This run uses the IHP SG13G2 PDK with a modified .lib file. The gates' delay, capacitance and power values were changed, so the results differ from those of the original IHP SG13G2. The other PDK files (.lef, .gds, wire RC) are unchanged.

## src/rtl/uart_frac_baud_gen.sv

```systemverilog
// Fractional UART baud generator: oversample, TX bit and RX mid-bit ticks from a runtime divisor.
// Optional macro UART_BAUD_SQUARE_EN adds baud_clk, a square wave toggled on every tx_tick.
module uart_frac_baud_gen #(
    parameter int DIV_W       = 16,
    parameter int FRAC_W      = 4,
    parameter int OVS         = 16,
    parameter int DEFAULT_DIV = 3
) (
    input  logic              clk,
    input  logic              rst_n,
    input  logic              en,
    input  logic [DIV_W-1:0]  div_int,
    input  logic [FRAC_W-1:0] div_frac,
    input  logic              div_load,
    input  logic              rx_resync,
    output logic              div_pending,
    output logic              os_tick,
    output logic              tx_tick,
    output logic              rx_tick
`ifdef UART_BAUD_SQUARE_EN
    ,
    output logic              baud_clk
`endif
);

    localparam int CNT_W = DIV_W + 1;
    localparam int PH_W  = $clog2(OVS);
    localparam logic [DIV_W-1:0]  DIV_RST = DIV_W'(DEFAULT_DIV);
    localparam logic [DIV_W-1:0]  DIV_MIN = DIV_W'(32'd2);
    localparam logic [PH_W-1:0]   PH_LAST = PH_W'(OVS - 1);
    localparam logic [PH_W-1:0]   PH_RX   = PH_W'(OVS / 2 - 1);

    logic [DIV_W-1:0]  act_int_r,  act_int_nxt_s;
    logic [FRAC_W-1:0] act_frac_r, act_frac_nxt_s;
    logic [DIV_W-1:0]  shd_int_r,  shd_int_nxt_s;
    logic [FRAC_W-1:0] shd_frac_r, shd_frac_nxt_s;
    logic              pend_r,     pend_nxt_s;
    logic [CNT_W-1:0]  cnt_r,      cnt_nxt_s;
    logic [FRAC_W-1:0] acc_r,      acc_nxt_s;
    logic              ext_r,      ext_nxt_s;
    logic [PH_W-1:0]   tx_ph_r,    tx_ph_nxt_s;
    logic [PH_W-1:0]   rx_ph_r,    rx_ph_nxt_s;
    logic              os_tick_r,  os_tick_nxt_s;
    logic              tx_tick_r,  tx_tick_nxt_s;
    logic              rx_tick_r,  rx_tick_nxt_s;

    logic [DIV_W-1:0]  int_eff_s;
    logic [CNT_W-1:0]  last_s;
    logic              hit_s;
    logic              apply_s;
    logic [FRAC_W-1:0] frac_use_s;
    logic [FRAC_W:0]   sum_s;

`ifdef UART_BAUD_SQUARE_EN
    logic              baud_r, baud_nxt_s;
`endif

    // Interval timing, divisor shadow/apply and phase counters.
    always_comb begin
        act_int_nxt_s  = act_int_r;
        act_frac_nxt_s = act_frac_r;
        shd_int_nxt_s  = shd_int_r;
        shd_frac_nxt_s = shd_frac_r;
        pend_nxt_s     = pend_r;
        cnt_nxt_s      = cnt_r;
        acc_nxt_s      = acc_r;
        ext_nxt_s      = ext_r;
        tx_ph_nxt_s    = tx_ph_r;
        rx_ph_nxt_s    = rx_ph_r;
        os_tick_nxt_s  = 1'b0;
        tx_tick_nxt_s  = 1'b0;
        rx_tick_nxt_s  = 1'b0;
`ifdef UART_BAUD_SQUARE_EN
        baud_nxt_s     = baud_r;
`endif

        // Divisors below 2 would allow back-to-back ticks, so they are clamped.
        if (act_int_r < DIV_MIN) begin
            int_eff_s = DIV_MIN;
        end else begin
            int_eff_s = act_int_r;
        end
        last_s = {1'b0, int_eff_s} - CNT_W'(1'b1) + {{DIV_W{1'b0}}, ext_r};
        hit_s  = en & (cnt_r == last_s);

        if (en) begin
            apply_s = pend_r & hit_s;
        end else begin
            apply_s = pend_r;
        end

        // The frac applied at a tick decides the carry of the interval it starts.
        if (apply_s) begin
            frac_use_s     = shd_frac_r;
            act_int_nxt_s  = shd_int_r;
            act_frac_nxt_s = shd_frac_r;
        end else begin
            frac_use_s     = act_frac_r;
        end
        sum_s = {1'b0, acc_r} + {1'b0, frac_use_s};

        if (div_load) begin
            shd_int_nxt_s  = div_int;
            shd_frac_nxt_s = div_frac;
            pend_nxt_s     = 1'b1;
        end else if (apply_s) begin
            pend_nxt_s     = 1'b0;
        end else begin
            pend_nxt_s     = pend_r;
        end

        if (!en) begin
            cnt_nxt_s   = '0;
            acc_nxt_s   = '0;
            ext_nxt_s   = 1'b0;
            tx_ph_nxt_s = '0;
            rx_ph_nxt_s = '0;
`ifdef UART_BAUD_SQUARE_EN
            baud_nxt_s  = 1'b0;
`endif
        end else begin
            if (hit_s) begin
                cnt_nxt_s     = '0;
                acc_nxt_s     = sum_s[FRAC_W-1:0];
                ext_nxt_s     = sum_s[FRAC_W];
                os_tick_nxt_s = 1'b1;
                tx_ph_nxt_s   = tx_ph_r + PH_W'(1'b1);
                tx_tick_nxt_s = (tx_ph_r == PH_LAST);
`ifdef UART_BAUD_SQUARE_EN
                baud_nxt_s    = baud_r ^ (tx_ph_r == PH_LAST);
`endif
            end else begin
                cnt_nxt_s     = cnt_r + CNT_W'(1'b1);
            end
            // A resync overrides a coincident tick for the RX phase only.
            if (rx_resync) begin
                rx_ph_nxt_s   = '0;
            end else if (hit_s) begin
                rx_ph_nxt_s   = rx_ph_r + PH_W'(1'b1);
                rx_tick_nxt_s = (rx_ph_r == PH_RX);
            end else begin
                rx_ph_nxt_s   = rx_ph_r;
            end
        end
    end

    // State register with asynchronous reset to the default divisor.
    always_ff @(posedge clk or negedge rst_n) begin
        if (!rst_n) begin
            act_int_r  <= DIV_RST;
            act_frac_r <= '0;
            shd_int_r  <= DIV_RST;
            shd_frac_r <= '0;
            pend_r     <= 1'b0;
            cnt_r      <= '0;
            acc_r      <= '0;
            ext_r      <= 1'b0;
            tx_ph_r    <= '0;
            rx_ph_r    <= '0;
            os_tick_r  <= 1'b0;
            tx_tick_r  <= 1'b0;
            rx_tick_r  <= 1'b0;
`ifdef UART_BAUD_SQUARE_EN
            baud_r     <= 1'b0;
`endif
        end else begin
            act_int_r  <= act_int_nxt_s;
            act_frac_r <= act_frac_nxt_s;
            shd_int_r  <= shd_int_nxt_s;
            shd_frac_r <= shd_frac_nxt_s;
            pend_r     <= pend_nxt_s;
            cnt_r      <= cnt_nxt_s;
            acc_r      <= acc_nxt_s;
            ext_r      <= ext_nxt_s;
            tx_ph_r    <= tx_ph_nxt_s;
            rx_ph_r    <= rx_ph_nxt_s;
            os_tick_r  <= os_tick_nxt_s;
            tx_tick_r  <= tx_tick_nxt_s;
            rx_tick_r  <= rx_tick_nxt_s;
`ifdef UART_BAUD_SQUARE_EN
            baud_r     <= baud_nxt_s;
`endif
        end
    end

    assign div_pending = pend_r;
    assign os_tick     = os_tick_r;
    assign tx_tick     = tx_tick_r;
    assign rx_tick     = rx_tick_r;
`ifdef UART_BAUD_SQUARE_EN
    assign baud_clk    = baud_r;
`endif

endmodule
```

## config.mk

```make
export PLATFORM = ihp-sg13g2
export DESIGN_NAME = uart_frac_baud_gen
export DESIGN_NICKNAME = d
export VERILOG_FILES = /design/src/rtl/uart_frac_baud_gen.sv
export SDC_FILE = /design/constraint.sdc
export NUM_CORES = 1
export LEC_CHECK = 0
export ABC_AREA = 1
export BUFFER_PORTS_ARGS = -buffer_cell sg13g2_buf_2
export CORE_MARGIN = 25
export CORE_UTILIZATION = 25
export CTS_BUF_LIST = sg13g2_buf_16
export CTS_CLUSTER_SIZE = 4
export DETAILED_ROUTE_END_ITERATION = 10
export GPL_ROUTABILITY_DRIVEN = 0
export LIB_FILES = /design/modified/sg13g2_stdcell_typ_1p20V_25C.lib
export SLEW_MARGIN = 30
export SYNTH_ARGS = -nofsm -noshare
export SYNTH_HDL_FRONTEND = slang
export SYNTH_SLANG_ARGS = --single-unit
```

## constraint.sdc

```tcl
create_clock -name clk -period 9.04 [get_ports clk]
set_input_delay 0.452 -clock clk [delete_from_list [all_inputs] [get_ports clk]]
set_output_delay 0.452 -clock clk [all_outputs]
set_load 0.1 [all_outputs]
```

## ihp-sg13g2_excerpts/config.mk

```make
# Excerpt of ihp-sg13g2/config.mk
# A value set with ?= is a default, which the design's own settings replace.
export DONT_USE_CELLS += \
sg13g2_lgcp_1 \
sg13g2_sighold \
sg13g2_slgcp_1 \
sg13g2_dfrbp_2
export MIN_ROUTING_LAYER    ?= Metal2
export MAX_ROUTING_LAYER    ?= Metal5
```

## ihp-sg13g2_excerpts/tech.lef

```lef
# Excerpt of ihp-sg13g2/lef/sg13g2_tech.lef
LAYER Metal2
  TYPE ROUTING ;
  DIRECTION VERTICAL ;
  PITCH 0.48 ;
  WIDTH 0.20 ;
END Metal2
LAYER Metal3
  TYPE ROUTING ;
  DIRECTION HORIZONTAL ;
  PITCH 0.42 ;
  WIDTH 0.20 ;
END Metal3
LAYER Metal4
  TYPE ROUTING ;
  DIRECTION VERTICAL ;
  PITCH 0.48 ;
  WIDTH 0.20 ;
END Metal4
LAYER Metal5
  TYPE ROUTING ;
  DIRECTION HORIZONTAL ;
  PITCH 0.42 ;
  WIDTH 0.20 ;
END Metal5
# Excerpt of ihp-sg13g2/lef/sg13g2_stdcell.lef
SITE CoreSite
  CLASS CORE ;
  SIZE 0.48 BY 3.78 ;
END CoreSite
```

## ihp-sg13g2_excerpts/setRC.tcl

```tcl
# Excerpt of ihp-sg13g2/setRC.tcl
# Resistance in kohm and capacitance in pF, per um of wire. Final timing uses extracted values instead.
set_layer_rc -layer Metal2 -resistance 2.53519E-03 -capacitance 1.69121E-04
set_layer_rc -layer Metal3 -resistance 1.54329E-03 -capacitance 1.82832E-04
set_layer_rc -layer Metal4 -resistance 6.31424E-04 -capacitance 1.66454E-04
set_layer_rc -layer Metal5 -resistance 6.84051E-04 -capacitance 8.57431E-05
set_wire_rc -signal -resistance 2.07259E-03 -capacitance 1.73072E-04
set_wire_rc -clock -resistance 2.48603E-03 -capacitance 1.44812E-04
```

## ihp-sg13g2_excerpts/modified/cells.lib

```liberty
/* Modified .lib (not the original IHP SG13G2 values) */
/* An excerpt, not the whole library; the values are the modified ones that the flow read. Cells:
   for some kinds of gate, the type with the most instances after synthesis (run 1). It also covers
   part of the worst setup path after synthesis (run 1). Some of that path's arcs have their delay
   table, with only the index points near the path's slews and loads. Of an arc's conditions, only
   those that set its delay on the path are kept. Further tables are examples, with their first few
   index points only. Everything else is left out. */
/* /design/modified/sg13g2_stdcell_typ_1p20V_25C.lib (modified) */
library (sg13g2_stdcell_typ_1p20V_25C) {
  delay_model : table_lookup;
  capacitive_load_unit (1,pf);
  leakage_power_unit : "1pW";
  time_unit : "1ns";
  voltage_unit : "1V";
  nom_voltage : 1.2;
  power_lut_template (POWER_7x7ds1) {
    variable_1 : input_transition_time;
    variable_2 : total_output_net_capacitance;
  }
  lu_table_template (TIMING_DELAY_7x7ds1) {
    variable_1 : input_net_transition;
    variable_2 : total_output_net_capacitance;
  }
  power_lut_template (passive_POWER_7x1ds1) {
    variable_1 : input_transition_time;
  }
  cell (sg13g2_a21oi_1) {
    area : 9.072;
    cell_leakage_power : 225.52;
    pin (Y) {
      direction : "output";
      function : "!((A1*A2)+B1)";
      max_capacitance : 0.3;
    }
    pin (A1) {
      direction : "input";
      capacitance : 0.00283308;
    }
    pin (A2) {
      direction : "input";
      capacitance : 0.00286652;
    }
    pin (B1) {
      direction : "input";
      capacitance : 0.00270559;
    }
  }
  cell (sg13g2_a21oi_2) {
    area : 14.5152;
    pin (Y) {
      direction : "output";
      function : "!((A1*A2)+B1)";
      max_capacitance : 0.6;
      timing () {
        related_pin : "A2";
        timing_sense : negative_unate;
        timing_type : combinational;
        cell_fall (TIMING_DELAY_7x7ds1) {
          index_1 ("0.0186, 0.0966");
          index_2 ("0.001, 0.0468, 0.078");
          values ( \
            "0.0610877, 0.206888, 0.303098", \
            "0.103051, 0.262968, 0.359942" \
          );
        }
      }
    }
    pin (A1) {
      direction : "input";
      capacitance : 0.00546426;
    }
    pin (A2) {
      direction : "input";
      capacitance : 0.00571546;
    }
    pin (B1) {
      direction : "input";
      capacitance : 0.0053017;
    }
  }
  cell (sg13g2_buf_1) {
    area : 7.2576;
    cell_leakage_power : 214.015;
    pin (X) {
      direction : "output";
      function : "A";
      max_capacitance : 0.3;
    }
    pin (A) {
      direction : "input";
      capacitance : 0.00212759;
    }
  }
  cell (sg13g2_buf_8) {
    area : 23.5872;
    pin (X) {
      direction : "output";
      function : "A";
      max_capacitance : 2.4;
      timing () {
        related_pin : "A";
        timing_sense : positive_unate;
        timing_type : combinational;
        cell_rise (TIMING_DELAY_7x7ds1) {
          index_1 ("0.0966, 0.174");
          index_2 ("0.001, 0.1872, 0.312");
          values ( \
            "0.120845, 0.216327, 0.272723", \
            "0.152576, 0.25059, 0.306865" \
          );
        }
      }
    }
    pin (A) {
      direction : "input";
      capacitance : 0.00805183;
    }
  }
  cell (sg13g2_dfrbpq_1) {
    area : 48.9888;
    cell_leakage_power : 893.403;
    pin (Q) {
      direction : "output";
      function : "IQ";
      max_capacitance : 0.3;
      timing () {
        related_pin : "CLK";
        timing_sense : non_unate;
        timing_type : rising_edge;
        cell_rise (TIMING_DELAY_7x7ds1) {
          index_1 ("0.0186, 0.0966");
          index_2 ("0.001, 0.0234, 0.039");
          values ( \
            "0.157875, 0.223772, 0.267521", \
            "0.195822, 0.262299, 0.306165" \
          );
        }
      }
    }
    pin (CLK) {
      direction : "input";
      capacitance : 0.00376676;
      internal_power () {
        rise_power (passive_POWER_7x1ds1) {
          index_1 ("0.0186, 0.0966, 0.174");
          values ( \
            "0.0108259, 0.0104473, 0.0104732" \
          );
        }
      }
    }
    pin (D) {
      direction : "input";
      capacitance : 0.00193068;
    }
    pin (RESET_B) {
      direction : "input";
      capacitance : 0.00691786;
    }
    ff (IQ,IQN) {
      clear : "RESET_B'";
      clocked_on : "CLK";
      next_state : "D";
    }
  }
  cell (sg13g2_inv_1) {
    area : 5.4432;
    cell_leakage_power : 131.677;
    pin (Y) {
      direction : "output";
      function : "!(A)";
      max_capacitance : 0.3;
      internal_power () {
        related_pin : "A";
        rise_power (POWER_7x7ds1) {
          index_1 ("0.0186, 0.0966");
          index_2 ("0.001, 0.0234");
          values ( \
            "0.00189796, 0.00244066", \
            "0.0018974, 0.00213856" \
          );
        }
      }
    }
    pin (A) {
      direction : "input";
      capacitance : 0.00361299;
    }
  }
  cell (sg13g2_inv_2) {
    area : 7.2576;
    pin (Y) {
      direction : "output";
      function : "!(A)";
      max_capacitance : 0.6;
      timing () {
        related_pin : "A";
        timing_sense : negative_unate;
        timing_type : combinational;
        cell_rise (TIMING_DELAY_7x7ds1) {
          index_1 ("0.0186, 0.0966");
          index_2 ("0.001, 0.0468");
          values ( \
            "0.0180606, 0.0851451", \
            "0.0340001, 0.127983" \
          );
        }
      }
    }
    pin (A) {
      direction : "input";
      capacitance : 0.00715035;
    }
  }
  cell (sg13g2_mux2_1) {
    area : 18.144;
    cell_leakage_power : 640.481;
    pin (X) {
      direction : "output";
      function : "(!S*A0)+(S*A1)";
      max_capacitance : 0.3;
      timing () {
        related_pin : "A0";
        timing_sense : positive_unate;
        timing_type : combinational;
        cell_rise (TIMING_DELAY_7x7ds1) {
          index_1 ("0.0186, 0.0966");
          index_2 ("0.001, 0.0234");
          values ( \
            "0.117421, 0.222382", \
            "0.170204, 0.27566" \
          );
        }
      }
    }
    pin (A0) {
      direction : "input";
      capacitance : 0.00378155;
    }
    pin (A1) {
      direction : "input";
      capacitance : 0.00392307;
    }
    pin (S) {
      direction : "input";
      capacitance : 0.00686842;
    }
  }
  cell (sg13g2_nand2_1) {
    area : 7.2576;
    cell_leakage_power : 207.989;
    pin (Y) {
      direction : "output";
      function : "!(A*B)";
      max_capacitance : 0.3;
    }
    pin (A) {
      direction : "input";
      capacitance : 0.0034054;
    }
    pin (B) {
      direction : "input";
      capacitance : 0.00351418;
    }
  }
  cell (sg13g2_nand3_1) {
    area : 9.072;
    pin (Y) {
      direction : "output";
      function : "!(A*B*C)";
      max_capacitance : 0.3;
      timing () {
        related_pin : "A";
        timing_sense : negative_unate;
        timing_type : combinational;
        cell_fall (TIMING_DELAY_7x7ds1) {
          index_1 ("0.174, 0.3294");
          index_2 ("0.001, 0.0234");
          values ( \
            "0.12845, 0.378494", \
            "0.162219, 0.466811" \
          );
        }
      }
    }
    pin (A) {
      direction : "input";
      capacitance : 0.00339813;
    }
    pin (B) {
      direction : "input";
      capacitance : 0.0035512;
    }
    pin (C) {
      direction : "input";
      capacitance : 0.00351542;
    }
  }
  cell (sg13g2_nor2_1) {
    area : 7.2576;
    cell_leakage_power : 209.796;
    pin (Y) {
      direction : "output";
      function : "!(A+B)";
      max_capacitance : 0.3;
      timing () {
        related_pin : "A";
        timing_sense : negative_unate;
        timing_type : combinational;
        cell_fall (TIMING_DELAY_7x7ds1) {
          index_1 ("0.0186, 0.0966, 0.174");
          index_2 ("0.001, 0.0234");
          values ( \
            "0.0261529, 0.0797259", \
            "0.0534942, 0.128177", \
            "0.0691734, 0.164991" \
          );
        }
      }
      internal_power () {
        related_pin : "B";
        rise_power (POWER_7x7ds1) {
          index_1 ("0.0186, 0.0966, 0.174");
          index_2 ("0.001, 0.0234");
          values ( \
            "0.00171762, 0.00203889", \
            "0.00165348, 0.00184412", \
            "0.00177197, 0.00182711" \
          );
        }
      }
    }
    pin (A) {
      direction : "input";
      capacitance : 0.003588;
    }
    pin (B) {
      direction : "input";
      capacitance : 0.00344449;
    }
  }
  cell (sg13g2_o21ai_1) {
    area : 9.072;
    cell_leakage_power : 184.894;
    pin (Y) {
      direction : "output";
      function : "!((A1+A2)*B1)";
      max_capacitance : 0.3;
      timing () {
        related_pin : "A1";
        timing_sense : negative_unate;
        timing_type : combinational;
        cell_rise (TIMING_DELAY_7x7ds1) {
          index_1 ("0.0186, 0.0966");
          index_2 ("0.001, 0.0234");
          values ( \
            "0.0795414, 0.266116", \
            "0.113464, 0.304678" \
          );
        }
      }
    }
    pin (A1) {
      direction : "input";
      capacitance : 0.00431558;
    }
    pin (A2) {
      direction : "input";
      capacitance : 0.00427597;
    }
    pin (B1) {
      direction : "input";
      capacitance : 0.00410833;
    }
  }
  cell (sg13g2_xnor2_1) {
    area : 14.5152;
    cell_leakage_power : 479.127;
    pin (Y) {
      direction : "output";
      function : "!(A^B)";
      max_capacitance : 0.3;
      timing () {
        related_pin : "B";
        timing_sense : positive_unate;
        timing_type : combinational;
        when : "A";
        cell_fall (TIMING_DELAY_7x7ds1) {
          index_1 ("0.0186, 0.0966, 0.174");
          index_2 ("0.001, 0.0234");
          values ( \
            "0.122298, 0.277423", \
            "0.176729, 0.335956", \
            "0.212072, 0.373266" \
          );
        }
      }
    }
    pin (A) {
      direction : "input";
      capacitance : 0.0059591;
    }
    pin (B) {
      direction : "input";
      capacitance : 0.00539361;
    }
  }
}
```

(results with the modified .lib)
### After elaboration in Yosys (flattened, before gate mapping)

Cells that the tools add are included.

| operators by class | value |
|---|---|
| add/subtract/negate cells | 6 |
| $lt $le $gt $ge | 1 |
| eq/ne operators | 5 |
| muxes and demuxes | 23 |
| bitwise gates (word level) | 2 |
| reductions and logical operators | 1 |

Operators by type and width:

| kind | count |
|---|---|
| 17-bit two-way mux | 2 |
| 4-bit two-way mux | 8 |
| 17-bit by 1-bit adder with 17-bit output | 1 |
| 17-bit by 1-bit adder with 17-bit output (second input constant) | 1 |
| 17-bit equality test | 1 |
| 16-bit by 1-bit subtractor with 17-bit output (second input constant) | 1 |
| 16-bit by 2-bit less-than comparator with 1-bit output (second input constant) | 1 |
| 16-bit two-way mux | 1 |
| 1-bit two-way mux | 12 |
| 4-bit by 1-bit adder with 4-bit output (second input constant) | 2 |
| 4-bit by 4-bit adder with 5-bit output | 1 |
| 4-bit by 3-bit equality test with 1-bit output (second input constant) | 1 |
| 4-bit equality test (second input constant) | 1 |
| 3-bit by 1-bit != test with 1-bit output (second input constant) | 1 |
| 1-bit bitwise AND | 2 |
| 2-bit by 1-bit != test with 1-bit output (second input constant) | 1 |
| 2-bit nonzero test | 1 |

| storage, ports and cells | value |
|---|---|
| register bits after elaboration | 74 |
| input bits | 25 |
| output and inout port bits | 4 |
| word-level logic and storage cells | 51 |

### Longest topological paths before layout

Gate-level depths: netlist (run 1).

| depth | value |
|---|---|
| depth after elaboration | 12 |
| gate-level depth with buffers | 35 |

### Worst setup path after synthesis (run 1)

OpenSTA, ideal clock, no wires.

| timing path | value |
|---|---|
| kind | reg-to-reg |
| start | register act_int_r[9] |
| end | register ext_r |
| library setup time | 0.117 ns |
| arrival | 3.147 ns |
| setup slack | 5.776 ns |
| cell stages (with the launch flop) | 28 |
| path through | dfrbpq_1 > nor2_2 > inv_2 > nor2_1 > nand2_2 > nor2_2 > nor4_2 > nand3_1 > nor4_2 > nand2_2 > nor3_2 > nor2b_1 > nor3_1 > nor2_1 > nor3_1 > inv_1 > nor2b_1 > nor2b_2 > nor2b_2 > nor2_2 > buf_8 > a21oi_2 > xnor2_1 > nor3_2 > nor2_1 > nor2_1 > nor2_1 > inv_1 |

| on the way | value |
|---|---|
| longest elaborated chain between the ends | 12 |

RTL lines:

| item | RTL line | source |
|---|---|---|
| from (decl) | 33 | `logic [DIV_W-1:0] act_int_r, act_int_nxt_s;` |
| from (signal assigned) | 167 | `act_int_r <= act_int_nxt_s;` |
| 16-bit by 2-bit less-than comparator with 1-bit output | 78 | `if (act_int_r < DIV_MIN) begin` |
| 16-bit two-way mux * | 78 |  |
| 16-bit by 1-bit subtractor with 17-bit output * | 83 | `last_s = {1'b0, int_eff_s} - CNT_W'(1'b1) + {{DIV_W{1'b0}}, ext_r};` |
| 17-bit by 1-bit adder with 17-bit output * | 83 |  |
| 17-bit equality test * | 84 | `hit_s = en & (cnt_r == last_s);` |
| 1-bit bitwise AND * | 84 |  |
| 1-bit bitwise AND | 87 | `apply_s = pend_r & hit_s;` |
| 1-bit two-way mux | 86 | `if (en) begin` |
| 4-bit two-way mux | n/a |  |
| 4-bit by 4-bit adder with 5-bit output | 100 | `sum_s = {1'b0, acc_r} + {1'b0, frac_use_s};` |
| 1-bit two-way mux | 122 | `if (hit_s) begin` |
| 1-bit two-way mux | 112 | `if (!en) begin` |
| to (signal assigned) | 174 | `ext_r <= ext_nxt_s;` |
| to (decl) | 40 | `logic ext_r, ext_nxt_s;` |

Mark *: on every way between the ends. The rest lies on a longest branch, timed or not. The select of a mux whose other input is x is not followed.
A chain may end at the register's enable or synchronous reset.

### Final worst setup path (run 1)

| timing path | value |
|---|---|
| start | register act_int_r[9] |
| end | register acc_r[2] |

| on the way | value |
|---|---|
| longest elaborated chain between the ends | 12 |

RTL lines:

| item | RTL line | source |
|---|---|---|
| 16-bit by 2-bit less-than comparator with 1-bit output | 78 |  |
| 16-bit two-way mux * | 78 |  |
| 16-bit by 1-bit subtractor with 17-bit output * | 83 |  |
| 17-bit by 1-bit adder with 17-bit output * | 83 |  |
| 17-bit equality test * | 84 |  |
| 1-bit bitwise AND * | 84 |  |
| 1-bit bitwise AND | 87 |  |
| 1-bit two-way mux | 86 |  |
| 4-bit two-way mux | n/a |  |
| 4-bit by 4-bit adder with 5-bit output | 100 |  |
| 4-bit two-way mux | 122 |  |
| 4-bit two-way mux | 112 |  |
| to (signal assigned) | 173 | `acc_r <= acc_nxt_s;` |
| to (decl) | 39 | `logic [FRAC_W-1:0] acc_r, acc_nxt_s;` |

Marked as above.

### Cells and area after synthesis (run 1), for the excerpt's cell types

Cells by type:

| cell type | count | area of all instances (µm²) |
|---|---|---|
| nor2_1 | 125 | 907.2 |
| dfrbpq_1 | 74 | 3625.2 |
| inv_1 | 66 | 359.3 |
| nand2_1 | 21 | 152.4 |
| mux2_1 | 18 | 326.6 |
| a21oi_1 | 14 | 127.0 |
| o21ai_1 | 5 | 45.4 |
| buf_1 | 5 | 36.3 |
| xnor2_1 | 4 | 58.1 |
| inv_2 | 3 | 21.8 |
| buf_8 | 1 | 23.6 |
| a21oi_2 | 1 | 14.5 |
| nand3_1 | 1 | 9.1 |
| other types (14) | 116 | 1268.3 |
| all cells | 454 | 6974.6 |

### Worst setup path after synthesis (run 1), arc by arc

OpenSTA, ideal clock, no wires.

| start of the path | value |
|---|---|
| kind | reg-to-reg |
| launch clock arrival | 0.0000 ns |

Arc by arc:

| cell type | arc | edges | input slew (ns) | load (pF) | cell delay (ns) | arrival at the output (ns) |
|---|---|---|---|---|---|---|
| dfrbpq_1 | CLK to Q | rise to rise | 0.0000 | 0.0236 | 0.2150 | 0.2150 |
| nor2_2 | A to Y | rise to fall | 0.1048 | 0.0070 | 0.0649 | 0.2799 |
| inv_2 | A to Y | fall to rise | 0.0401 | 0.0103 | 0.0376 | 0.3176 |
| nor2_1 | A to Y | rise to fall | 0.0325 | 0.0065 | 0.0450 | 0.3626 |
| nand2_2 | B to Y | fall to rise | 0.0348 | 0.0068 | 0.0577 | 0.4202 |
| nor2_2 | B to Y | rise to fall | 0.0452 | 0.0164 | 0.0521 | 0.4724 |
| nor4_2 | D to Y | fall to rise | 0.0468 | 0.0245 | 0.2221 | 0.6944 |
| nand3_1 | A to Y | rise to fall | 0.2743 | 0.0130 | 0.3030 | 0.9975 |
| nor4_2 | D to Y | fall to rise | 0.2513 | 0.0173 | 0.2342 | 1.2316 |
| nand2_2 | A to Y | rise to fall | 0.2366 | 0.0064 | 0.1287 | 1.3604 |
| nor3_2 | C to Y | fall to rise | 0.0978 | 0.0106 | 0.1190 | 1.4794 |
| nor2b_1 | A to Y | rise to fall | 0.1168 | 0.0067 | 0.0697 | 1.5491 |
| [4 not listed] | n/a | n/a | n/a | n/a | n/a | n/a |
| nor2b_1 | A to Y | fall to rise | 0.0314 | 0.0032 | 0.0545 | 1.9009 |
| nor2b_2 | B_N to Y | rise to rise | 0.0499 | 0.0257 | 0.1735 | 2.0744 |
| nor2b_2 | A to Y | rise to fall | 0.1286 | 0.0257 | 0.0975 | 2.1719 |
| nor2_2 | B to Y | fall to rise | 0.0701 | 0.0288 | 0.1431 | 2.3150 |
| buf_8 | A to X | rise to rise | 0.1488 | 0.0649 | 0.1756 | 2.4906 |
| a21oi_2 | A2 to Y | rise to fall | 0.0646 | 0.0100 | 0.1160 | 2.6066 |
| xnor2_1 | B to Y | fall to fall | 0.0796 | 0.0095 | 0.2251 | 2.8317 |
| nor3_2 | A to Y | fall to rise | 0.1310 | 0.0071 | 0.1346 | 2.9662 |
| nor2_1 | B to Y | rise to fall | 0.0908 | 0.0034 | 0.0515 | 3.0177 |
| nor2_1 | B to Y | fall to rise | 0.0334 | 0.0035 | 0.0572 | 3.0749 |
| nor2_1 | B to Y | rise to fall | 0.0698 | 0.0036 | 0.0454 | 3.1203 |
| inv_1 | A to Y | fall to rise | 0.0317 | 0.0019 | 0.0268 | 3.1472 |

| at the end point | value |
|---|---|
| arrival | 3.1472 ns |
| data required time | 8.9235 ns |
| setup slack | 5.7763 ns |

(results with the modified .lib)
==> results.sh, run 1 <==
export IMPL_period_share_pct=49.0
export IMPL_cts_tree="built"
export IMPL_clkSlewWorstSetupHoldPaths_ns=0.03
export IMPL_wl_metal3_um=4600
export IMPL_drcViolationCount=0
export IMPL_antenna_cells=0
export IMPL_port_buffers=28
export IMPL_synth_seq_cells=74
export IMPL_timing_final_crit_period_ns=4.43
export IMPL_hold_class="reg -> reg"
export IMPL_reg2reg_from="act_int_r[9]$_DFFE_PN0P_"
export IMPL_die_h_um=217
export IMPL_violations="fanout limit"
export IMPL_min_to="rx_tick$_DFF_PN0_"
export IMPL_crit_buf_inv=6
export IMPL_gr_total_overflow=0
export IMPL_path_delay_family="simple AND/OR/NAND/NOR gates"
export IMPL_io_pins=29
export IMPL_dp_hpwl_um=8690
export IMPL_wl_metal2_um=6350
export IMPL_seq_area_frac_synth_pct=52.0
export IMPL_grt_use_total_pct=3.37
export IMPL_start_util_pct=25.8
export IMPL_taps=0
export IMPL_std_cell_rows=43
export IMPL_syn_area_um2=6970
export IMPL_tns_ns=0
export IMPL_crit_path_top_delay_cell="nand3_1"
export IMPL_hold_violations=0
export IMPL_post_drt_wl_per_cell_um=21.5
export IMPL_ctsResizeCount=0
export IMPL_ys_types=27
export IMPL_crit_path_max_incr_delay_ns=0.37
export IMPL_worst_setup_path_type="reg -> reg"
export IMPL_die_w_um=217
export IMPL_synth_cells=454
export IMPL_rsz0062_at_grt="no"
export IMPL_cts_buffers_inserted=17
export IMPL_area_growth_pct=16.4
export IMPL_nNetsFinal=540
export IMPL_topRoutingLayerUsed="Metal4"
export IMPL_synth_ff_type="dfrbpq_1"
export IMPL_drt_vias_per_instance=5.46
export IMPL_post_route_util_pct=30.0
export IMPL_place_area_um2=7310
export IMPL_root_buffer="buf_16"
export IMPL_yosysWarningCount=1
export IMPL_drv_fanout=1
export IMPL_power_density_nw_per_um2=114
export IMPL_setup_slack_ns=4.61
export IMPL_grt_pass1_vias=3038
export IMPL_startpoint_type="register"
export IMPL_drt_pass1_iterations=4
export IMPL_max_freq_mhz=226
export IMPL_end_kind="register"
export IMPL_rr_worst_depth=30
export IMPL_wirelength_um=11100
export IMPL_r2r_end="acc_r[2]$_DFFE_PN0P_"
export IMPL_clock_latency_ns=0.28
export IMPL_arrival_ns=4.59
export IMPL_min_from="rx_ph_r[3]$_DFFE_PN0P_"
export IMPL_slew_headroom_pct=84.8
export IMPL_first_iter_violations=155
export IMPL_wl_metal4_um=184
export IMPL_final_common_cell="nor2_1"
export IMPL_cp_common_cell="nor2_1"
export IMPL_worst_slew_pin_slew_ns=0.381
export IMPL_drv_slew=0
export IMPL_irDropWorstVdd_uv=855
export IMPL_drive_gt1_share_pct=15.6
export IMPL_antenna_left=0
export IMPL_core_area_um2=27100
export IMPL_cts_setup_buffers=0
export IMPL_cp_max_fo=8
export IMPL_most_common_layout_cells="nor2_1, dfrbpq_1, inv_1"
export IMPL_antenna_found_initial=0
export IMPL_final_area_um2=8120
export IMPL_clock_path_buffers=2
export IMPL_place_worst_setup_slack_ns=4.65
export IMPL_die_area_um2=47100
export IMPL_vias=2834
export IMPL_cts_htree_levels=4
export IMPL_setup_violations_final=0
export IMPL_grt_max_degree=17
export IMPL_cts_hold_fix_buffers=0
export IMPL_drv_cap=0
export IMPL_status="finished with violations"
export IMPL_clock_sinks=74
export IMPL_synth_fp_nets=479
export IMPL_leakage_nw=2600
export IMPL_grt_pass1_wl_um=18600
export IMPL_skew_ns=0.00667
export IMPL_syn_avg_cell_area_um2=15.4
export IMPL_r2r_setup_slack_ns=4.61
export IMPL_required_ns=9.20
export IMPL_hold_depth=1
-- sequential cells by signal (all words and copies together) (netlist names) --
signal / flops
rx_ph_r: 4
div_pending: 1
cnt_r: 17
rx_tick: 1
tx_tick: 1
acc_r: 4
act_int_r: 16
ext_r: 1
tx_ph_r: 4
shd_int_r: 16
act_frac_r: 4
shd_frac_r: 4
os_tick: 1
-- power breakdown --
part | switching (mW) | internal, mW
logic | 0.0463 | 0.0296
clock network | 0.120 | 0.254
registers | 0.0151 | 0.458
-- kinds of logic after synthesis --
logic type | count (synthesis) | synth area share [%]
simple gates | 253 | 31.1
buf+inv | 77 | 6.61
flops | 74 | 52.0
mux | 24 | 6.40
compound gates | 20 | 2.68
xor+xnor | 6 | 1.25
-- area by class of cell --
class | instances | area [um2]
Fill cell | 1807 | 19000
Multi-Input combinational cell | 303 | 2890
Clock inverter | 6 | 32.7
Clock buffer | 17 | 771
Timing Repair Buffer | 49 | 406
Inverter | 70 | 392
Sequential cell | 74 | 3630
-- synth_stat cells, types with 3 or more instances --
library cell / count / area (um2)
o21ai_1: 5 / 45.4
buf_1: 5 / 36.3
nand2_1: 21 / 152
nor3_2: 7 / 114
xnor2_1: 4 / 58.1
nor2_1: 125 / 907
a21oi_1: 14 / 127
inv_2: 3 / 21.8
nand2b_1: 3 / 27.2
dfrbpq_1: 74 / 3630
nor4_2: 4 / 87.1
nor2b_1: 20 / 181
mux2_2: 6 / 120
mux2_1: 18 / 327
nand2_2: 4 / 43.5
inv_1: 66 / 359
nor3_1: 55 / 499
nor2_2: 8 / 87.1
-- layer usage --
| layer | GRT usage, % | up-vias |
|---|---|---|
| Metal2 | 8.55 | 1198 |
| Metal4 | 0 | 0 |
| Metal5 | 0 | - |
| Metal1 | - | 1617 |
| Metal3 | 5.28 | 19 |
-- how the worst max path moves through the flow --
stage	from	to	slack (ns)	cells after the start
floorplan	act_int_r[9]$_DFFE_PN0P_	ext_r$_DFFE_PN0P_	5.78	27
global route	act_int_r[9]$_DFFE_PN0P_	acc_r[2]$_DFFE_PN0P_	4.05	30
CTS	act_int_r[7]$_DFFE_PN0P_	acc_r[2]$_DFFE_PN0P_	4.60	31
detailed placement	act_int_r[7]$_DFFE_PN0P_	acc_r[2]$_DFFE_PN0P_	4.65	31
finish	act_int_r[9]$_DFFE_PN0P_	acc_r[2]$_DFFE_PN0P_	4.61	30
global placement	act_int_r[9]$_DFFE_PN0P_	acc_r[2]$_DFFE_PN0P_	4.79	31
-- metrics by stage --
step | total power, mW | hold slack [ns] | cells
finish | 0.925 | 0.287 | 519
global route | 0.956 | 0.305 | 519
CTS | 0.930 | 0.290 | 519
detailed placement | 0.553 | 0.272 | 496
global placement | 0.552 | 0.280 | 496
floorplan | 0.529 | 0.256 | 454
-- worst reg2reg max path: cells and delay by family (launching register included) --
| family | cells | stage delay, ns |
|---|---|---|
| XOR/XNOR | 1 | 0.19 |
| AND/OR/NAND/NOR | 22 | 2.84 |
| AO/OA/AOI/OAI | 1 | 0.17 |
| flip-flops | 1 | 0.25 |
| buffers and inverters | 6 | 0.84 |
Note: power is estimated with default switching activity, not from simulation.
==> run 2: changes to the inputs <==
==> constraint.sdc (replaced) <==
create_clock -name clk -period 4 [get_ports clk]
set_input_delay 0.2 -clock clk [delete_from_list [all_inputs] [get_ports clk]]
set_output_delay 0.2 -clock clk [all_outputs]
set_load 0.1 [all_outputs]
(results with the modified .lib)
==> run 2 against run 1 <==
Net effect: the flow still finishes with violations (fanout limit); clock power up 120%; via count rose by 3.0%; power up 130%; register-to-register slack worse by 4.3 ns; cell count is 1.3% higher; global-route usage is 0.067 points lower; highest routed layer is now Metal5.
==> results.sh, run 2 (synthesis results as in run 1) <==
export IMPL_status="finished with violations"
export IMPL_violations="fanout limit"
export IMPL_most_common_layout_cells="nor2_1, inv_1, dfrbpq_1"
export IMPL_tns_ns=0
export IMPL_crit_buf_inv=7
export IMPL_vias=2918
export IMPL_hold_depth=2
export IMPL_cts_tree="built"
export IMPL_taps=0
export IMPL_grt_max_degree=17
export IMPL_setup_slack_ns=0.297
export IMPL_antenna_left=0
export IMPL_reg_largest_list="cnt_r: 17 flops, act_int_r: 16 flops, shd_int_r: 16 flops"
export IMPL_cts_htree_levels=4
export IMPL_period_share_pct=92.6
export IMPL_place_area_um2=7320
export IMPL_skew_ns=0.00944
export IMPL_instances_no_fill=526
export IMPL_startpoint_type="register"
export IMPL_wl_metal3_um=4740
export IMPL_wl_metal4_um=94
export IMPL_irDropWorstVdd_uv=2660
export IMPL_clock_path_buffers=2
export IMPL_dp_hpwl_um=8820
export IMPL_drv_fanout=1
export IMPL_required_ns=4.16
export IMPL_wirelength_um=11300
export IMPL_r2r_end="rx_ph_r[3]$_DFFE_PN0P_"
export IMPL_grt_pass1_vias=3040
export IMPL_final_area_um2=8220
export IMPL_drt_pass1_iterations=4
export IMPL_clkSlewWorstSetupHoldPaths_ns=0.03
export IMPL_wl_metal2_um=6430
export IMPL_dp_cells=497
export IMPL_die_h_um=217
export IMPL_rr_worst_depth=27
export IMPL_reg2reg_from="act_int_r[5]$_DFFE_PN0P_"
export IMPL_slew_headroom_pct=84.7
export IMPL_drt_vias_per_instance=5.55
export IMPL_regMostFlops="cnt_r"
export IMPL_io_pins=29
export IMPL_fillers=1805
export IMPL_place_worst_setup_slack_ns=0.148
export IMPL_port_buffers=28
export IMPL_post_route_util_pct=30.4
export IMPL_regArea_um2=3630
export IMPL_crit_path_max_incr_delay_ns=0.25
export IMPL_hold_violations=0
export IMPL_std_cell_rows=43
export IMPL_grt_pass1_wl_um=18100
export IMPL_largest_register_ffs=17
export IMPL_crit_path_top_delay_cell="nor4_2"
export IMPL_antenna_cells=0
export IMPL_clock_sinks=74
export IMPL_cts_buffers_inserted=17
export IMPL_end_kind="register"
export IMPL_post_drt_wl_per_cell_um=21.5
export IMPL_drv_cap=0
export IMPL_hold_slack_ns=0.0846
export IMPL_setup_violations_final=0
export IMPL_worst_slew_pin_slew_ns=0.384
export IMPL_arrival_ns=3.86
export IMPL_grt_use_total_pct=3.30
export IMPL_core_area_um2=27100
export IMPL_nNetsFinal=547
export IMPL_min_to="rx_tick$_DFF_PN0_"
export IMPL_max_freq_mhz=270
export IMPL_cp_max_fo=6
export IMPL_drv_slew=0
export IMPL_cp_common_cell="inv_1"
export IMPL_drcViolationCount=0
export IMPL_drive_gt1_share_pct=17.5
export IMPL_final_common_cell="nor2_1"
export IMPL_start_util_pct=25.8
export IMPL_area_growth_pct=17.9
export IMPL_die_area_um2=47100
export IMPL_root_buffer="buf_16"
export IMPL_timing_final_crit_period_ns=3.70
export IMPL_multi_input_area_um2=2920
export IMPL_clock_latency_ns=0.28
export IMPL_first_iter_violations=122
export IMPL_path_delay_family="simple AND/OR/NAND/NOR gates"
export IMPL_hold_class="in -> reg"
export IMPL_worst_setup_path_type="reg -> reg"
export IMPL_totalPowerFinal_mw=2.09
export IMPL_cts_hold_fix_buffers=0
export IMPL_leakage_nw=2590
export IMPL_r2r_setup_slack_ns=0.30
export IMPL_gr_total_overflow=0
export IMPL_min_from="rx_resync"
export IMPL_die_w_um=217
export IMPL_antenna_found_initial=0
export IMPL_power_density_nw_per_um2=254
run 2: cell count changes in the layout (fill, tap and decap cells not counted), moves of 2 or more:
cell	delta
buf_1	+5
nor3_2	+2
dfrbpq_2	+3
dfrbpq_1	-3
nor3_1	-2
run 2: routing by layer:
layer / share of wire [%] / vias up / GRT usage (%)
Metal5: 0.27 / - / 0
Metal4: 0.83 / 2 / 0
Metal2: 57 / 1264 / 8.25
Metal1: - / 1633 / -
Metal3: 42 / 19 / 5.27
run 2: repair_timing:
action,in CTS,in global routing
setup buffers,0,6
resized for setup,0,12
setup endpoints to repair,0,5
run 2: worst max-delay path by stage:
| stage | cells after the start | slack (ns) | start | to |
|---|---|---|---|---|
| floorplan | 27 | 0.74 | act_int_r[9]$_DFFE_PN0P_ | ext_r$_DFFE_PN0P_ |
| global placement | 29 | 0.24 | act_int_r[9]$_DFFE_PN0P_ | acc_r[2]$_DFFE_PN0P_ |
| detailed placement | 30 | 0.15 | act_int_r[9]$_DFFE_PN0P_ | acc_r[2]$_DFFE_PN0P_ |
| CTS | 30 | 0.09 | act_int_r[11]$_DFFE_PN0P_ | acc_r[2]$_DFFE_PN0P_ |
| global route | 31 | -0.05 | act_int_r[10]$_DFFE_PN0P_ | ext_r$_DFFE_PN0P_ |
| finish | 27 | 0.30 | act_int_r[5]$_DFFE_PN0P_ | rx_ph_r[3]$_DFFE_PN0P_ |
run 2: report_power, final:
part	switching, mW	internal [mW]	total (mW)
clock	0.266	0.575	0.843
sequential	0.0352	1.04	1.07
combinational	0.108	0.0696	0.178
total	0.409	1.68	2.09
run 2: final cells by class:
class                   instances  share of cell area, %
repair buffers                 56                   5.78
clock buffers                  17                   9.38
flip-flops and latches         74                   44.2
clock inverters                 6                  0.397
inverters                      70                   4.77
multi-input cells             303                   35.5
run 2: worst register-to-register path, delay by kind of cell (launching register included):
family / cells / stage delay [ns]
AND/OR/NAND/NOR: 19 / 2.40
buffers and inverters: 7 / 0.71
XOR/XNOR: 1 / 0.23
flip-flops: 1 / 0.24
==> run 3: changes to the inputs <==
--- a/config.mk
+++ b/config.mk
@@ -9,7 +9,7 @@
 export BUFFER_PORTS_ARGS = -buffer_cell sg13g2_buf_2
 export CORE_MARGIN = 25
 export CORE_UTILIZATION = 25
-export CTS_BUF_LIST = sg13g2_buf_16
+export CTS_BUF_LIST = sg13g2_buf_4
 export CTS_CLUSTER_SIZE = 4
 export DETAILED_ROUTE_END_ITERATION = 10
 export GPL_ROUTABILITY_DRIVEN = 0
@@ -18,3 +18,4 @@
 export SYNTH_ARGS = -nofsm -noshare
 export SYNTH_HDL_FRONTEND = slang
 export SYNTH_SLANG_ARGS = --single-unit
+export TNS_END_PERCENT = 50
(results with the modified .lib)
==> run 3 against run 2 <==
Net effect: the run still ends with fanout limit unresolved; critical path depth grew 2; highest routed layer is now Metal4; utilization is 1.8 points lower; register-to-register slack hardly changed; critical path type unchanged; sequential share of layout area grew 2.7 points; sequential cell count stayed put; die area did not move.
==> results.sh, run 3 (synthesis results as in run 1) <==
export IMPL_grt_max_degree=17
export IMPL_skew_ns=0.00843
export IMPL_grt_use_total_pct=3.27
export IMPL_first_iter_violations=114
export IMPL_start_util_pct=25.8
export IMPL_power_density_nw_per_um2=205
export IMPL_dp_hpwl_um=8820
export IMPL_cts_tree="built"
export IMPL_root_buffer="buf_4"
export IMPL_instances_no_fill=529
export IMPL_cts_buffers_inserted=17
export IMPL_drv_slew=0
export IMPL_vias=2915
export IMPL_drt_vias_per_instance=5.51
export IMPL_regMostFlops="cnt_r"
export IMPL_grt_pass1_wl_um=18000
export IMPL_io_pins=29
export IMPL_regArea_um2=3630
export IMPL_hold_slack_ns=0.0472
export IMPL_fillers=1850
export IMPL_end_kind="register"
export IMPL_worst_setup_path_type="reg -> reg"
export IMPL_area_growth_pct=10.9
export IMPL_crit_path_max_incr_delay_ns=0.29
export IMPL_clkSlewWorstSetupHoldPaths_ns=0.06
export IMPL_port_buffers=28
export IMPL_most_common_layout_cells="nor2_1, dfrbpq_1, inv_1"
export IMPL_setup_violations_final=0
export IMPL_max_freq_mhz=269
export IMPL_place_worst_setup_slack_ns=0.148
export IMPL_drcViolationCount=0
export IMPL_antenna_found_initial=0
export IMPL_die_area_um2=47100
export IMPL_cts_htree_levels=4
export IMPL_post_drt_wl_per_cell_um=21.0
export IMPL_core_area_um2=27100
export IMPL_drive_gt1_share_pct=16.8
export IMPL_clock_sinks=74
export IMPL_hold_violations=0
export IMPL_violations="fanout limit"
export IMPL_taps=0
export IMPL_antenna_left=0
export IMPL_timing_final_crit_period_ns=3.71
export IMPL_setup_slack_ns=0.287
export IMPL_irDropWorstVdd_uv=1330
export IMPL_status="finished with violations"
export IMPL_final_common_cell="nor2_1"
export IMPL_tns_ns=0
export IMPL_largest_register_ffs=17
export IMPL_leakage_nw=2620
export IMPL_antenna_cells=0
export IMPL_cp_common_cell="nor2_1"
export IMPL_dp_cells=497
export IMPL_die_h_um=217
export IMPL_arrival_ns=3.99
export IMPL_grt_pass1_vias=3044
export IMPL_multi_input_area_um2=2910
export IMPL_worst_slew_pin_slew_ns=0.380
export IMPL_totalPowerFinal_mw=1.58
export IMPL_crit_path_top_delay_cell="xnor2_1"
export IMPL_hold_class="in -> reg"
export IMPL_drv_fanout=1
export IMPL_startpoint_type="register"
export IMPL_slew_headroom_pct=84.8
export IMPL_reg_largest_list="cnt_r: 17 flops, act_int_r: 16 flops, shd_int_r: 16 flops"
export IMPL_period_share_pct=92.8
export IMPL_drv_cap=0
export IMPL_required_ns=4.28
export IMPL_clock_latency_ns=0.39
export IMPL_die_w_um=217
export IMPL_clock_path_buffers=2
export IMPL_drt_pass1_iterations=4
export IMPL_wirelength_um=11100
export IMPL_nNetsFinal=550
export IMPL_std_cell_rows=43
export IMPL_cp_max_fo=7
export IMPL_gr_total_overflow=0
-- run 3: cell count changes in the layout (fill, tap and decap cells not counted) --
cell / change
buf_4: +17
a21oi_1: +1
a21oi_2: -1
buf_16: -17
dlygate4sd3_1: +3
dfrbpq_1: +2
dfrbpq_2: -2
-- run 3: what timing repair did --
| item | 4_1_cts | 5_1_grt |
|---|---|---|
| hold buffers | 3 | 0 |
| setup buffers | 0 | 6 |
| setup endpoints to repair | 0 | 4 |
| resized for setup | 0 | 9 |
| hold endpoints to repair | 3 | 0 |
-- run 3: layer usage --
metal	wire [um]	track usage (%)	vias to the layer above	part of all wire, %
Metal1	-	-	1642	-
Metal3	4780	5.25	20	43
Metal5	0	0	-	0
Metal2	6220	8.08	1253	56
Metal4	116	0.0368	0	1.0
-- run 3: final timing paths --
check	startpoint	endpoint	slack, ns	depth (start not counted)
setup / recovery	act_int_r[4]$_DFFE_PN0P_	ext_r$_DFFE_PN0P_	0.29	29
hold / removal	div_frac[1]	shd_frac_r[1]$_DFFE_PN0P_	0.05	3
setup reg to reg	act_int_r[4]$_DFFE_PN0P_	ext_r$_DFFE_PN0P_	0.29	29
hold reg to reg	rx_ph_r[3]$_DFFE_PN0P_	rx_tick$_DFF_PN0_	0.29	1
max in group asynchronous	rst_n	shd_int_r[7]$_DFFE_PN0P_	2.90	4
min in group asynchronous	rst_n	tx_ph_r[3]$_DFFE_PN0P_	0.07	1
-- run 3: final cells by class --
| cell class | count | area share, % |
|---|---|---|
| repair buffers | 59 | 6.78 |
| inverters | 70 | 5.07 |
| multi-input cells | 303 | 37.7 |
| clock inverters | 6 | 0.422 |
| flip-flops and latches | 74 | 46.9 |
| clock buffers | 17 | 3.19 |
-- run 3: power breakdown --
part	internal, mW	switching [mW]	total, mW
logic	0.0709	0.107	0.178
clock network	0.150	0.192	0.344
registers	1.03	0.0341	1.06
total	1.25	0.333	1.58
-- run 3: worst max-delay path, delay by kind of cell (launching register included) --
| kind | cells | cell delay [ns] |
|---|---|---|
| buffers and inverters | 5 | 0.48 |
| flip-flops | 1 | 0.24 |
| AND/OR/NAND/NOR | 22 | 2.47 |
| XOR/XNOR | 1 | 0.29 |
| AO/OA/AOI/OAI | 1 | 0.13 |
-- run 3: metrics by stage --
step | utilization [%] | area [um2]
floorplan | - | 6970
global placement | 27.0 | 7320
detailed placement | 27.0 | 7320
CTS | 28.3 | 7650
global route | 28.6 | 7740
finish | 28.6 | 7740
